[src/rtl/puf_pkg.sv]
// Shared definitions for the ring-oscillator pair comparator: FSM state
// encoding, default widths and a small elaboration-time helper.
package puf_pkg;

    // Default widths of the challenge index and of each edge counter.
    localparam int SEL_W_DEF = 4;
    localparam int CNT_W_DEF = 16;

    // Comparison sequence: settle/count on oscillator A, then on B, then report.
    typedef enum logic [2:0] {
        ST_IDLE     = 3'd0,
        ST_SETTLE_A = 3'd1,
        ST_COUNT_A  = 3'd2,
        ST_SETTLE_B = 3'd3,
        ST_COUNT_B  = 3'd4,
        ST_DONE     = 3'd5
    } state_t;

    // Larger of two integers; used to size the shared phase timer.
    function automatic int max_int(input int a, input int b);
        return (a > b) ? a : b;
    endfunction

endpackage

[src/rtl/edge_sync.sv]
// Two-flop synchronizer for an asynchronous input followed by a
// rising-edge detector working on the synchronized signal.
module edge_sync (
    input  logic clk,
    input  logic rst,
    input  logic d,
    output logic rise
);

    logic meta_reg;
    logic sync_reg;
    logic prev_reg;

    // Synchronizer chain plus one extra stage holding the previous sample.
    always_ff @(posedge clk) begin
        if (rst) begin
            meta_reg <= 1'b0;
            sync_reg <= 1'b0;
            prev_reg <= 1'b0;
        end else begin
            meta_reg <= d;
            sync_reg <= meta_reg;
            prev_reg <= sync_reg;
        end
    end

    // One-cycle pulse on every low-to-high transition of the synchronized input.
    assign rise = sync_reg & ~prev_reg;

endmodule

[src/rtl/ro_pair_compare.sv]
// Ring-oscillator PUF cell: selects two oscillators in turn through an
// external mux, counts the rising edges of each over a fixed window and
// reports which one is faster.
module ro_pair_compare
    import puf_pkg::*;
#(
    parameter int SEL_W  = SEL_W_DEF,
    parameter int CNT_W  = CNT_W_DEF,
    parameter int WINDOW = 64,
    parameter int SETTLE = 4
) (
    input  logic             clk,
    input  logic             rst,
    input  logic             start,
    input  logic [SEL_W-1:0] chal_a,
    input  logic [SEL_W-1:0] chal_b,
    output logic [SEL_W-1:0] sel,
    input  logic             ro_in,
    output logic             busy,
    output logic             done,
    output logic             resp,
    output logic [CNT_W-1:0] cnt_a,
    output logic [CNT_W-1:0] cnt_b
);

    // One down-counter times every settle and count phase, so it must hold
    // the larger of the two phase lengths.
    localparam int TMR_MAX = max_int(SETTLE, WINDOW);
    localparam int TMR_W   = $clog2(TMR_MAX + 1);

    localparam logic [TMR_W-1:0] SETTLE_LOAD = TMR_W'(SETTLE - 1);
    localparam logic [TMR_W-1:0] WINDOW_LOAD = TMR_W'(WINDOW - 1);
    localparam logic [CNT_W-1:0] CNT_MAX     = {CNT_W{1'b1}};

    state_t           state_reg;
    logic [TMR_W-1:0] timer_reg;
    logic [SEL_W-1:0] chal_a_reg;
    logic [SEL_W-1:0] chal_b_reg;
    logic [SEL_W-1:0] sel_reg;
    logic [CNT_W-1:0] cnt_a_reg;
    logic [CNT_W-1:0] cnt_b_reg;
    logic             busy_reg;
    logic             done_reg;
    logic             resp_reg;
    logic             ro_rise;
    logic             timer_zero;

    // ro_in is asynchronous to clk; only synchronized rising edges are counted.
    edge_sync u_edge_sync (
        .clk  (clk),
        .rst  (rst),
        .d    (ro_in),
        .rise (ro_rise)
    );

    assign timer_zero = (timer_reg == '0);

    // Sequencer, shared phase timer, saturating edge counters and result.
    always_ff @(posedge clk) begin
        if (rst) begin
            state_reg  <= ST_IDLE;
            timer_reg  <= '0;
            chal_a_reg <= '0;
            chal_b_reg <= '0;
            sel_reg    <= '0;
            cnt_a_reg  <= '0;
            cnt_b_reg  <= '0;
            busy_reg   <= 1'b0;
            done_reg   <= 1'b0;
            resp_reg   <= 1'b0;
        end else begin
            done_reg <= 1'b0;
            case (state_reg)
                ST_IDLE: begin
                    // sel keeps its last value while idle.
                    if (start) begin
                        chal_a_reg <= chal_a;
                        chal_b_reg <= chal_b;
                        sel_reg    <= chal_a;
                        cnt_a_reg  <= '0;
                        cnt_b_reg  <= '0;
                        timer_reg  <= SETTLE_LOAD;
                        busy_reg   <= 1'b1;
                        state_reg  <= ST_SETTLE_A;
                    end
                end

                ST_SETTLE_A: begin
                    // Mux output and synchronizer settle; edges are discarded.
                    sel_reg <= chal_a_reg;
                    if (timer_zero) begin
                        timer_reg <= WINDOW_LOAD;
                        state_reg <= ST_COUNT_A;
                    end else begin
                        timer_reg <= timer_reg - 1'b1;
                    end
                end

                ST_COUNT_A: begin
                    sel_reg <= chal_a_reg;
                    if (ro_rise && (cnt_a_reg != CNT_MAX)) begin
                        cnt_a_reg <= cnt_a_reg + 1'b1;
                    end
                    if (timer_zero) begin
                        sel_reg   <= chal_b_reg;
                        timer_reg <= SETTLE_LOAD;
                        state_reg <= ST_SETTLE_B;
                    end else begin
                        timer_reg <= timer_reg - 1'b1;
                    end
                end

                ST_SETTLE_B: begin
                    sel_reg <= chal_b_reg;
                    if (timer_zero) begin
                        timer_reg <= WINDOW_LOAD;
                        state_reg <= ST_COUNT_B;
                    end else begin
                        timer_reg <= timer_reg - 1'b1;
                    end
                end

                ST_COUNT_B: begin
                    sel_reg <= chal_b_reg;
                    if (ro_rise && (cnt_b_reg != CNT_MAX)) begin
                        cnt_b_reg <= cnt_b_reg + 1'b1;
                    end
                    if (timer_zero) begin
                        state_reg <= ST_DONE;
                    end else begin
                        timer_reg <= timer_reg - 1'b1;
                    end
                end

                ST_DONE: begin
                    // Both counts are final here; a tie reports 0.
                    sel_reg   <= chal_b_reg;
                    resp_reg  <= (cnt_a_reg > cnt_b_reg);
                    done_reg  <= 1'b1;
                    busy_reg  <= 1'b0;
                    state_reg <= ST_IDLE;
                end

                default: begin
                    busy_reg  <= 1'b0;
                    state_reg <= ST_IDLE;
                end
            endcase
        end
    end

    assign sel   = sel_reg;
    assign busy  = busy_reg;
    assign done  = done_reg;
    assign resp  = resp_reg;
    assign cnt_a = cnt_a_reg;
    assign cnt_b = cnt_b_reg;

endmodule

[config.mk]
export PLATFORM = asap7
export DESIGN_NAME = ro_pair_compare
export DESIGN_NICKNAME = d
export VERILOG_FILES = /design/src/rtl/puf_pkg.sv /design/src/rtl/edge_sync.sv /design/src/rtl/ro_pair_compare.sv
export SDC_FILE = /design/constraint.sdc
export NUM_CORES = 1
export LEC_CHECK = 0
export BUFFER_PORTS_ARGS = -buffer_cell BUFx4_ASAP7_75t_R
export CAP_MARGIN = 40
export CORE_ASPECT_RATIO = 1.2
export CORE_MARGIN = 0.5
export CORE_UTILIZATION = 35
export CORNER = TC
export DETAILED_ROUTE_END_ITERATION = 8
export PLACE_DENSITY = 0.67
export SYNTH_ARGS = -nofsm -noshare
export SYNTH_HDL_FRONTEND = slang
export SYNTH_SLANG_ARGS = --single-unit
[constraint.sdc]
# times in ps, capacitances in fF
create_clock -name clk -period 360 [get_ports clk]
set_input_delay 72 -clock clk [delete_from_list [all_inputs] [get_ports clk]]
set_output_delay 72 -clock clk [all_outputs]
set_load 10 [all_outputs]
[asap7_excerpts/config.mk]
# Excerpt of asap7/config.mk
# A value set with ?= is a default, which the design's own settings replace.
export DONT_USE_CELLS          = *x1p*_ASAP7* *xp*_ASAP7*
export DONT_USE_CELLS          += SDF* ICG*
export MIN_ROUTING_LAYER       ?= M2
export MIN_CLK_ROUTING_LAYER   ?= M4
export MAX_ROUTING_LAYER       ?= M7
[asap7_excerpts/tech.lef]
# Excerpt of asap7/lef/asap7_tech_1x_201209.lef
LAYER M2
  TYPE ROUTING ;
  DIRECTION HORIZONTAL ;
  WIDTH 0.018 ;
  PITCH 0.045 0.036 ;
END M2
LAYER M3
  TYPE ROUTING ;
  DIRECTION VERTICAL ;
  PITCH 0.036 ;
  WIDTH 0.018 ;
END M3
LAYER M4
  TYPE ROUTING ;
  DIRECTION HORIZONTAL ;
  PITCH 0.048 ;
  WIDTH 0.024 ;
END M4
LAYER M5
  TYPE ROUTING ;
  DIRECTION VERTICAL ;
  PITCH 0.048 ;
  WIDTH 0.024 ;
END M5
LAYER M6
  TYPE ROUTING ;
  DIRECTION HORIZONTAL ;
  PITCH 0.064 ;
  WIDTH 0.032 ;
END M6
LAYER M7
  TYPE ROUTING ;
  DIRECTION VERTICAL ;
  PITCH 0.064 ;
  WIDTH 0.032 ;
  TYPE ROUTING ;
  DIRECTION VERTICAL ;
END M7
# Excerpt of asap7/lef/asap7sc7p5t_28_R_1x_220121a.lef
SITE asap7sc7p5t
  CLASS CORE ;
  SIZE 0.054 BY 0.270 ;
END asap7sc7p5t
[asap7_excerpts/setRC.tcl]
# Excerpt of asap7/setRC.tcl
# Resistance in kohm and capacitance in fF, per um of wire. Final timing uses extracted values instead.
set_layer_rc -layer M2 -resistance 4.62311E-02 -capacitance 1.84542E-01
set_layer_rc -layer M3 -resistance 3.63251E-02 -capacitance 1.53955E-01
set_layer_rc -layer M4 -resistance 2.03083E-02 -capacitance 1.89434E-01
set_layer_rc -layer M5 -resistance 1.93005E-02 -capacitance 1.71593E-01
set_layer_rc -layer M6 -resistance 1.18619E-02 -capacitance 1.76146E-01
set_layer_rc -layer M7 -resistance 1.25311E-02 -capacitance 1.47030E-01
set_wire_rc -signal -resistance 3.23151E-02 -capacitance 1.73323E-01
set_wire_rc -clock -resistance 5.13971E-02 -capacitance 1.44549E-01
[asap7_excerpts/cells.lib]
/* Excerpt of the cell library that the flow read, with its values unchanged. It holds, for a
   selection of cell families, the type with the most instances after synthesis of run 1. Some cells
   of the worst setup path after synthesis of run 1 are included. Some of that path's arcs have
   their delay table, in full. Units and nominal conditions, the same in each file, are given once.
   Other cells, attributes and tables are omitted. */
/* asap7/lib/NLDM/asap7sc7p5t_AO_RVT_TT_nldm_211120.lib.gz */
library (asap7sc7p5t_AO_RVT_TT_nldm_211120) {
  delay_model : table_lookup;
  capacitive_load_unit (1,ff);
  leakage_power_unit : "1pW";
  time_unit : "1ps";
  voltage_unit : "1V";
  nom_temperature : 25;
  nom_voltage : 0.7;
  operating_conditions (PVT_0P7V_25C) {
    process : 1;
    temperature : 25;
    voltage : 0.7;
  }
  cell (AO21x1_ASAP7_75t_R) {
    area : 0.08748;
    leakage_power () {
      value : 121.333;
    }
    pin (Y) {
      direction : output;
      function : "(A1 * A2) + (B)";
    }
    pin (A1) {
      direction : input;
      capacitance : 0.556025;
    }
    pin (A2) {
      direction : input;
      capacitance : 0.57002;
    }
    pin (B) {
      direction : input;
      capacitance : 0.570737;
    }
  }
}
/* asap7/lib/NLDM/asap7sc7p5t_INVBUF_RVT_TT_nldm_220122.lib.gz */
library (asap7sc7p5t_INVBUF_RVT_TT_nldm_211120) {
  cell (INVx1_ASAP7_75t_R) {
    area : 0.04374;
    leakage_power () {
      value : 51.1588;
    }
    pin (Y) {
      direction : output;
      function : "!A";
    }
    pin (A) {
      direction : input;
      capacitance : 0.619928;
    }
  }
}
/* asap7/lib/NLDM/asap7sc7p5t_OA_RVT_TT_nldm_211120.lib.gz */
library (asap7sc7p5t_OA_RVT_TT_nldm_211120) {
  cell (OA21x2_ASAP7_75t_R) {
    area : 0.10206;
    leakage_power () {
      value : 177.822;
    }
    pin (Y) {
      direction : output;
      function : "(A1 * B) + (A2 * B)";
    }
    pin (A1) {
      direction : input;
      capacitance : 0.554684;
    }
    pin (A2) {
      direction : input;
      capacitance : 0.584891;
    }
    pin (B) {
      direction : input;
      capacitance : 0.572654;
    }
  }
}
/* asap7/lib/NLDM/asap7sc7p5t_SEQ_RVT_TT_nldm_220123.lib */
library (asap7sc7p5t_SEQ_RVT_TT_nldm_220123) {
  lu_table_template (delay_template_7x7) {
    variable_1 : input_net_transition;
    variable_2 : total_output_net_capacitance;
  }
  cell (DFFHQNx1_ASAP7_75t_R) {
    area : 0.2916;
    leakage_power () {
      value : 229.737;
    }
    pin (QN) {
      direction : output;
      function : "IQN";
      timing () {
        related_pin : "CLK";
        timing_sense : non_unate;
        timing_type : rising_edge;
        cell_rise (delay_template_7x7) {
          index_1 ("5, 10, 20, 40, 80, 160, 320");
          index_2 ("0.72, 1.44, 2.88, 5.76, 11.52, 23.04, 46.08");
          values ( \
            "46.8856, 51.7585, 59.6949, 73.0025, 96.6372, 142.289, 233.065", \
            "48.6113, 53.4897, 61.4278, 74.7336, 98.3684, 144.016, 234.801", \
            "51.8696, 56.7494, 64.6866, 77.9935, 101.628, 147.28, 238.056", \
            "57.2704, 62.1524, 70.0953, 83.3979, 107.046, 152.682, 243.462", \
            "64.7174, 69.5804, 77.5282, 90.8352, 114.478, 160.117, 250.894", \
            "74.8327, 79.7006, 87.6505, 100.964, 124.6, 170.263, 261.046", \
            "88.0252, 92.9301, 100.866, 114.184, 137.832, 183.475, 274.383" \
          );
        }
      }
    }
    pin (CLK) {
      direction : input;
      capacitance : 0.474736;
    }
    pin (D) {
      direction : input;
      capacitance : 0.558822;
    }
    ff (IQN,IQNN) {
      clocked_on : "CLK";
      next_state : "!D";
    }
  }
}
/* asap7/lib/NLDM/asap7sc7p5t_SIMPLE_RVT_TT_nldm_211120.lib.gz */
library (asap7sc7p5t_SIMPLE_RVT_TT_nldm_211120) {
  lu_table_template (delay_template_7x7_x1) {
    variable_1 : input_net_transition;
    variable_2 : total_output_net_capacitance;
  }
  cell (AND2x2_ASAP7_75t_R) {
    area : 0.08748;
    pin (Y) {
      direction : output;
      function : "(A * B)";
      timing () {
        related_pin : "B";
        timing_sense : positive_unate;
        timing_type : combinational;
        cell_fall (delay_template_7x7_x1) {
          index_1 ("5, 10, 20, 40, 80, 160, 320");
          index_2 ("1.44, 2.88, 5.76, 11.52, 23.04, 46.08, 92.16");
          values ( \
            "19.0076, 22.1021, 27.4, 37.0981, 55.9564, 93.4625, 168.359", \
            "20.6979, 23.8095, 29.1045, 38.8141, 57.6798, 95.1968, 170.106", \
            "24.3725, 27.4639, 32.7735, 42.4365, 61.305, 98.8263, 173.737", \
            "30.8326, 34.0313, 39.3245, 49.0644, 67.8802, 105.382, 180.273", \
            "39.9316, 43.3393, 48.9381, 58.8166, 77.7734, 115.191, 190.062", \
            "52.7046, 56.5145, 62.5248, 72.6568, 91.5942, 129.17, 203.843", \
            "70.514, 74.9035, 81.5415, 92.181, 111.274, 148.692, 223.792" \
          );
        }
      }
    }
    pin (A) {
      direction : input;
      capacitance : 0.483326;
    }
    pin (B) {
      direction : input;
      capacitance : 0.526322;
    }
  }
  cell (OR3x1_ASAP7_75t_R) {
    area : 0.08748;
    leakage_power () {
      value : 98.7865;
    }
    pin (Y) {
      direction : output;
      function : "(A) + (B) + (C)";
    }
    pin (A) {
      direction : input;
      capacitance : 0.591509;
    }
    pin (B) {
      direction : input;
      capacitance : 0.553062;
    }
    pin (C) {
      direction : input;
      capacitance : 0.553348;
    }
  }
  cell (OR5x1_ASAP7_75t_R) {
    area : 0.11664;
    pin (Y) {
      direction : output;
      function : "(A) + (B) + (C) + (D) + (E)";
      timing () {
        related_pin : "C";
        timing_sense : positive_unate;
        timing_type : combinational;
        cell_fall (delay_template_7x7_x1) {
          index_1 ("5, 10, 20, 40, 80, 160, 320");
          index_2 ("0.72, 1.44, 2.88, 5.76, 11.52, 23.04, 46.08");
          values ( \
            "43.0348, 47.5751, 54.8242, 66.6973, 87.219, 125.387, 200.241", \
            "44.1317, 48.6544, 55.9246, 67.7961, 88.3239, 126.508, 201.35", \
            "46.1618, 50.6988, 57.9767, 69.8347, 90.3825, 128.526, 203.373", \
            "50.0224, 54.5835, 61.8386, 73.7033, 94.2386, 132.428, 207.255", \
            "56.4011, 61.1034, 68.5777, 80.5696, 101.269, 139.418, 214.275", \
            "65.8652, 70.776, 78.4537, 90.8087, 111.851, 150.493, 225.353", \
            "80.3674, 85.7189, 93.9004, 106.673, 128.13, 166.921, 242.318" \
          );
        }
      }
    }
    pin (A) {
      direction : input;
      capacitance : 0.516661;
    }
    pin (B) {
      direction : input;
      capacitance : 0.469667;
    }
    pin (C) {
      direction : input;
      capacitance : 0.468006;
    }
    pin (D) {
      direction : input;
      capacitance : 0.468636;
    }
    pin (E) {
      direction : input;
      capacitance : 0.505944;
    }
  }
}
# Cells and area after synthesis of run 1, for the excerpt's cell types
[synth_cell_usage]
columns = ["cell_type", "n", "area_um2"]
rows = [
  ["DFFHQNx1", 60, 17.496],
  ["INVx1", 58, 2.537],
  ["AO21x1", 31, 2.712],
  ["OR3x1", 28, 2.449],
  ["OA21x2", 26, 2.654],
  ["AND2x2", 19, 1.662],
  ["OR5x1", 4, 0.467],
  ["other types (30)", 194, 21.476],
  ["total", 420, 51.453],
]

# Cell delays on the worst setup path before layout of run 1
# No wires, ideal clock.
[synth_launch]
path_type = "flip-flop to flip-flop"
launch_clk_at_ps = 0.0
[synth_arcs]
columns = ["cell_type", "pins", "edges", "in_slew_ps", "fanout", "output_load_fF", "cell_delay_ps"]
rows = [
  ["DFFHQNx1", "CLK->QN", "rise->rise", 0.0, 6, 4.01, 63.2],
  ["INVx1", "A->Y", "rise->fall", 46.4, 3, 11.09, 54.5],
  ["AND2x2", "B->Y", "fall->fall", 79.0, 2, 1.43, 39.7],
  ["OR5x1", "C->Y", "fall->fall", 12.6, 2, 1.86, 51.3],
  ["OR4x1", "C->Y", "fall->fall", 24.5, 1, 0.52, 38.8],
  ["OA211x2", "A2->Y", "fall->fall", 12.6, 1, 0.99, 32.4],
  ["NAND2x1", "B->Y", "fall->rise", 14.1, 1, 0.42, 10.1],
  ["AO32x1", "A2->Y", "rise->rise", 11.8, 1, 0.56, 23.4],
]
[synth_capture]
arrival_time_ps = 313.3
t_required_ps = 339.6
path_slack_ps = 26.2

==> flow_summary.json, run 1 <==
{
  "min_period_ps": 339,
  "critPathMaxFanout": 16,
  "synth.avg_cell_area_um2": 0.123,
  "syn_area_um2": 51.5,
  "gp_congestion": 0.551,
  "vias_per_cell": 6.93,
  "r2r.worst_path.cells": 7,
  "portBuffers": 50,
  "cts_buffers": 9,
  "hold_ws_ps": 35.8,
  "dieArea_um2": 172,
  "timing.final.crit_share": 0.943,
  "mostFrequentLayoutCell": "DFFHQNx1",
  "yosysSeqAreaShare": 0.340,
  "dr.pass1.iters": 4,
  "routed_wl_mm": 1.08,
  "ys_async_sr_fraction": 0,
  "fin_cells": 584,
  "worstHoldStart": "ro_in",
  "cts_sinks": 60,
  "drtIter0Drc": 100,
  "hold_buffers": 0,
  "rsz0062_at_grt": "false",
  "power.total_mw": 0.675,
  "hpwlAfterDp_um": 837,
  "clkLatencyLatePin_ps": 63,
  "syn2layout_area_growth_pct": 18.6,
  "ys_types": 37,
  "cts_setup_buffers": 0,
  "worst_setup_path_start_kind": "flop",
  "layout_common_cells": "DFFHQNx1, BUFx4, INVx1, AO21x1, OR3x1",
  "finalWorstSetupSlack_ps": 20.6,
  "placementRows": 49,
  "drive_gt1_frac": 0.333,
  "ctsResizeCount": 0,
  "syn_inst": 420,
  "grt_max_degree": 26,
  "tns_ps": 0,
  "dp.cells": 569,
  "core_area_um2": 146,
  "r2r-start": "cnt_a[9]",
  "syn-num-nets": 432,
  "timing_worst_slew_pin_value_ps": 122,
  "p_per_area_nw_per_um2": 11100,
  "stdcell_area_um2": 61.0,
  "overflow": 0,
  "crit_type": "reg2reg",
  "max-slew-margin-rel": 0.618,
  "worst_setup_path_end_kind": "flop",
  "postSynth.topFlopCell": "DFFHQNx1",
  "cts_tree": "done",
  "synth_seq_cells": 60,
  "crit_arrival_ps": 393,
  "status": "completed",
  "hold_depth": 2,
  "leakage_nw": 61.8,
  "clock.fmax_ghz": 2.95,
  "worst_ep_required_time_ps": 414,
  "fill_cells": 727,
  "grt_pass1_vias": 3819,
  "initial_core_util": 0.353,
  "synth_top_area_frac": 0.340,
  "ff2ff_setup_slack_ps": 21,
  "antenna_cells": 0,
  "hp-class": "in2reg",
  "slew_violations": 0,
  "yosysTopAreaCell": "DFFHQNx1",
  "ios": 51,
  "dieWidth_um": 12.1,
  "hold_violations": 0,
  "skew_ps": 4.54,
  "holdPathEnd": "u_edge_sync.meta_reg",
  "drv_cap": 0,
  "finalCoreUtilization": 0.419,
  "ant_nets": 0,
  "htree_num_levels": 3,
  "place_ws_ps": 26.8,
  "drcViolationCount": 0,
  "setup_viol": 0,
  "clkTransAtPathRegs_ps": 21,
  "synthTopCellsByArea": "DFFHQNx1, AOI21x1, AO21x1",
  "cts_root_buffer": "BUFx4",
  "postPlaceCellArea_um2": 59.4,
  "finalNetCount": 494,
  "clock_path_buffers": 2,
  "r2r-end": "cnt_a[2]",
  "yosysWarnings": 1,
  "ir_worst_vdd_mv": 4.31,
  "via_count": 4047,
  "grt_use_total": 0.0797,
  "die_h_um": 14.3,
  "routedWlPerCell_um": 1.85,
  "grt_pass1_wl_mm": 1.81
}
## layout make-up
type | instances | area (µm²) | area share
clock buffers | 12 | 1.44 | 0.0236
clock inverters | 3 | 0.219 | 0.00358
inverters | 58 | 2.54 | 0.0416
multi-input cells | 280 | 29.4 | 0.481
flip-flops and latches | 60 | 17.5 | 0.287
well taps | 98 | 2.86 | 0.0468
repair buffers | 73 | 7.12 | 0.117
## metal layers
| metal | track usage | wire (µm) |
|---|---|---|
| M3 | 0.166 | 564 |
| M4 | 0.0206 | 84 |
| M6 | 0 | 0 |
| M5 | 0.0208 | 21 |
| M7 | 0 | 0 |
| M2 | 0.178 | 408 |
## logic make-up after synthesis
logic type | count (synthesis) | share of synthesized area
DFF | 60 | 0.340
AOI/OAI and AO/OA | 140 | 0.308
and+or+nand+nor | 130 | 0.234
buffers and inverters | 80 | 0.0890
adders and majority gates | 3 | 0.00765
xor gates and xnor gates | 7 | 0.0218
## worst max-delay path: stages, from the launching register on
cell and delay, ps:
DFFHQNx1 68, OR4x1 44, OR4x1 54, OR5x1 57, AND2x4 34, NAND2x2 31, OR4x1 29, AOI21x1 10
## synth_stat cells (14+ instances only)
library cell	instances
OR3x1	28
AND2x2	19
INVx1	58
AO22x1	16
DFFHQNx1	60
BUFx2	14
NOR2x1	14
AO21x1	31
NAND2x1	26
OA21x2	26
AOI21x1	25
## where the power goes
group / switching [mW] / total [mW] / leakage (nW) / internal, mW
sequential: 0.0155 / 0.251 / 13.3 / 0.236
clock: 0.0739 / 0.150 / 2.05 / 0.0762
combinational: 0.159 / 0.273 / 46.5 / 0.114
## worst max path at each step
stage | start | to
after CTS | cnt_a[9] | cnt_a[2]
final | cnt_a[9] | cnt_a[2]
after floorplan | cnt_a[6] | resp
after detailed placement | cnt_b[12] | cnt_b[1]
after global placement | cnt_b[12] | cnt_b[1]
after global routing | cnt_b[0] | cnt_b[13]
No activity file was read; power rests on OpenSTA's default activity.
==> inputs of run 2 (changes only) <==
- CTS_BUF_LIST: not set -> BUFx4_ASAP7_75t_R
==> run 2 against run 1 <==
Total power fell by 3.9%; sequential share of layout area rose by 0.17 points; largest cell class unchanged; highest routed layer unchanged; routed wire length barely moved.
==> flow_summary.json, run 2 (synthesis gave the netlist of run 1 again) <==
{
  "status": "completed",
  "cts_sinks": 60,
  "worst_setup_path_end_kind": "flop",
  "cts_buffers": 9,
  "finalCoreUtilization": 0.416,
  "clock.fmax_ghz": 2.91,
  "fin_cells": 584,
  "cts_setup_buffers": 0,
  "cts_tree": "done",
  "ios": 51,
  "hold_ws_ps": 36.2,
  "seqCellArea_um2": 17.5,
  "die_h_um": 14.3,
  "antenna_cells": 0,
  "routed_wl_mm": 1.08,
  "ctsResizeCount": 0,
  "timing_worst_slew_pin_value_ps": 122,
  "syn2layout_area_growth_pct": 18.0,
  "timing.final.crit_share": 0.955,
  "overflow": 0,
  "internal-power_mw": 0.400,
  "worst_setup_path_start_kind": "flop",
  "dr.pass1.iters": 4,
  "cts_root_buffer": "BUFx4",
  "crit_arrival_ps": 397,
  "p_per_area_nw_per_um2": 10700,
  "crit_type": "reg2reg",
  "max-slew-margin-rel": 0.618,
  "mostFrequentLayoutCell": "DFFHQNx1",
  "clock_path_buffers": 2,
  "drtIter0Drc": 102,
  "hp-class": "in2reg",
  "initial_core_util": 0.353,
  "dp.cells": 569,
  "worst_ep_required_time_ps": 413,
  "portBuffers": 50,
  "drv_cap": 0,
  "p_sw_mw": 0.248,
  "switching_share": 0.383,
  "core_area_um2": 146,
  "htree_num_levels": 3,
  "dieArea_um2": 172,
  "via_count": 4039,
  "grt_pass1_vias": 3820,
  "critPathMaxFanout": 16,
  "tns_ps": 0,
  "finalNetCount": 494,
  "multi_input_area_um2": 29.4,
  "layout_common_cells": "DFFHQNx1, BUFx4, INVx1, AO21x1, OR3x1",
  "ant_nets": 0,
  "setup_viol": 0,
  "hold_buffers": 0,
  "postPlaceCellArea_um2": 59.4,
  "slew_violations": 0,
  "routedWlPerCell_um": 1.84,
  "rsz0062_at_grt": "false",
  "clkTransAtPathRegs_ps": 21,
  "leakage_nw": 61.2,
  "gp_congestion": 0.551,
  "fill_cells": 729,
  "dieWidth_um": 12.1,
  "grt_max_degree": 26,
  "drive_gt1_frac": 0.333,
  "hold_violations": 0,
  "drcViolationCount": 0,
  "min_period_ps": 344,
  "clock_power_share": 0.190,
  "skew_ps": 4.44,
  "placementRows": 49,
  "stdcell_area_um2": 60.7,
  "hpwlAfterDp_um": 837,
  "p_comb_frac": 0.422,
  "clkLatencyLatePin_ps": 62,
  "grt_use_total": 0.0797,
  "grt_pass1_wl_mm": 1.82,
  "p_seq_frac": 0.388,
  "ir_worst_vdd_mv": 4.25,
  "vias_per_cell": 6.92
}
## run 2: cell types whose count changed in the layout (fill, tap and decap cells not counted)
| cell | previous run | this run |
|---|---|---|
| INVx2 | 0 | 3 |
| BUFx4f | 1 | 0 |
| BUFx10 | 2 | 0 |
## run 2: per-layer routing
metal,GRT usage,vias to the layer above,wire length [µm]
M1,-,1593,-
M5,0.0236,0,24
M4,0.0172,32,79
M6,0,0,0
M7,0,-,0
M3,0.166,240,562
M2,0.179,2174,410
## run 2: worst max-delay path: stages, from the launching register on
cell	delay [ps]
DFFHQNx1	68
OR4x1	44
OR4x1	54
OR5x1	58
AND2x4	33
NAND2x2	33
OR4x1	29
AOI21x1	10
## run 2: worst paths after layout
kind / from / to / slack [ps] / cells after the start
min reg2reg: u_edge_sync.meta_reg / u_edge_sync.sync_reg / 49 / 1
max: cnt_a[9] / cnt_a[2] / 16 / 7
max reg2reg: cnt_a[9] / cnt_a[2] / 16 / 7
min: ro_in / u_edge_sync.meta_reg / 36 / 2
## run 2: area by class of cell
class                   instances  area share
clock inverters                 6     0.00649
well taps                      98      0.0471
inverters                      58      0.0418
clock buffers                   9      0.0151
repair buffers                 73       0.117
flip-flops and latches         60       0.288
multi-input cells             280       0.484
## run 2: metrics by stage
step                      setup WS (ps)  total power [mW]
after global routing               15.8             0.672
after global placement             30.4             0.531
final                              16.0             0.648
after CTS                          23.2             0.650
after detailed placement           26.8             0.532
after floorplan                    26.2             0.495
## run 2: power by group through the flow
stage               Sequential [mW]  Combinational, mW  Clock (mW)
global route                  0.253              0.287       0.132
finish                        0.251              0.274       0.123
detailed placement            0.260              0.272           0
floorplan                     0.260              0.235           0
CTS                           0.252              0.273       0.125
global placement              0.260              0.271           0
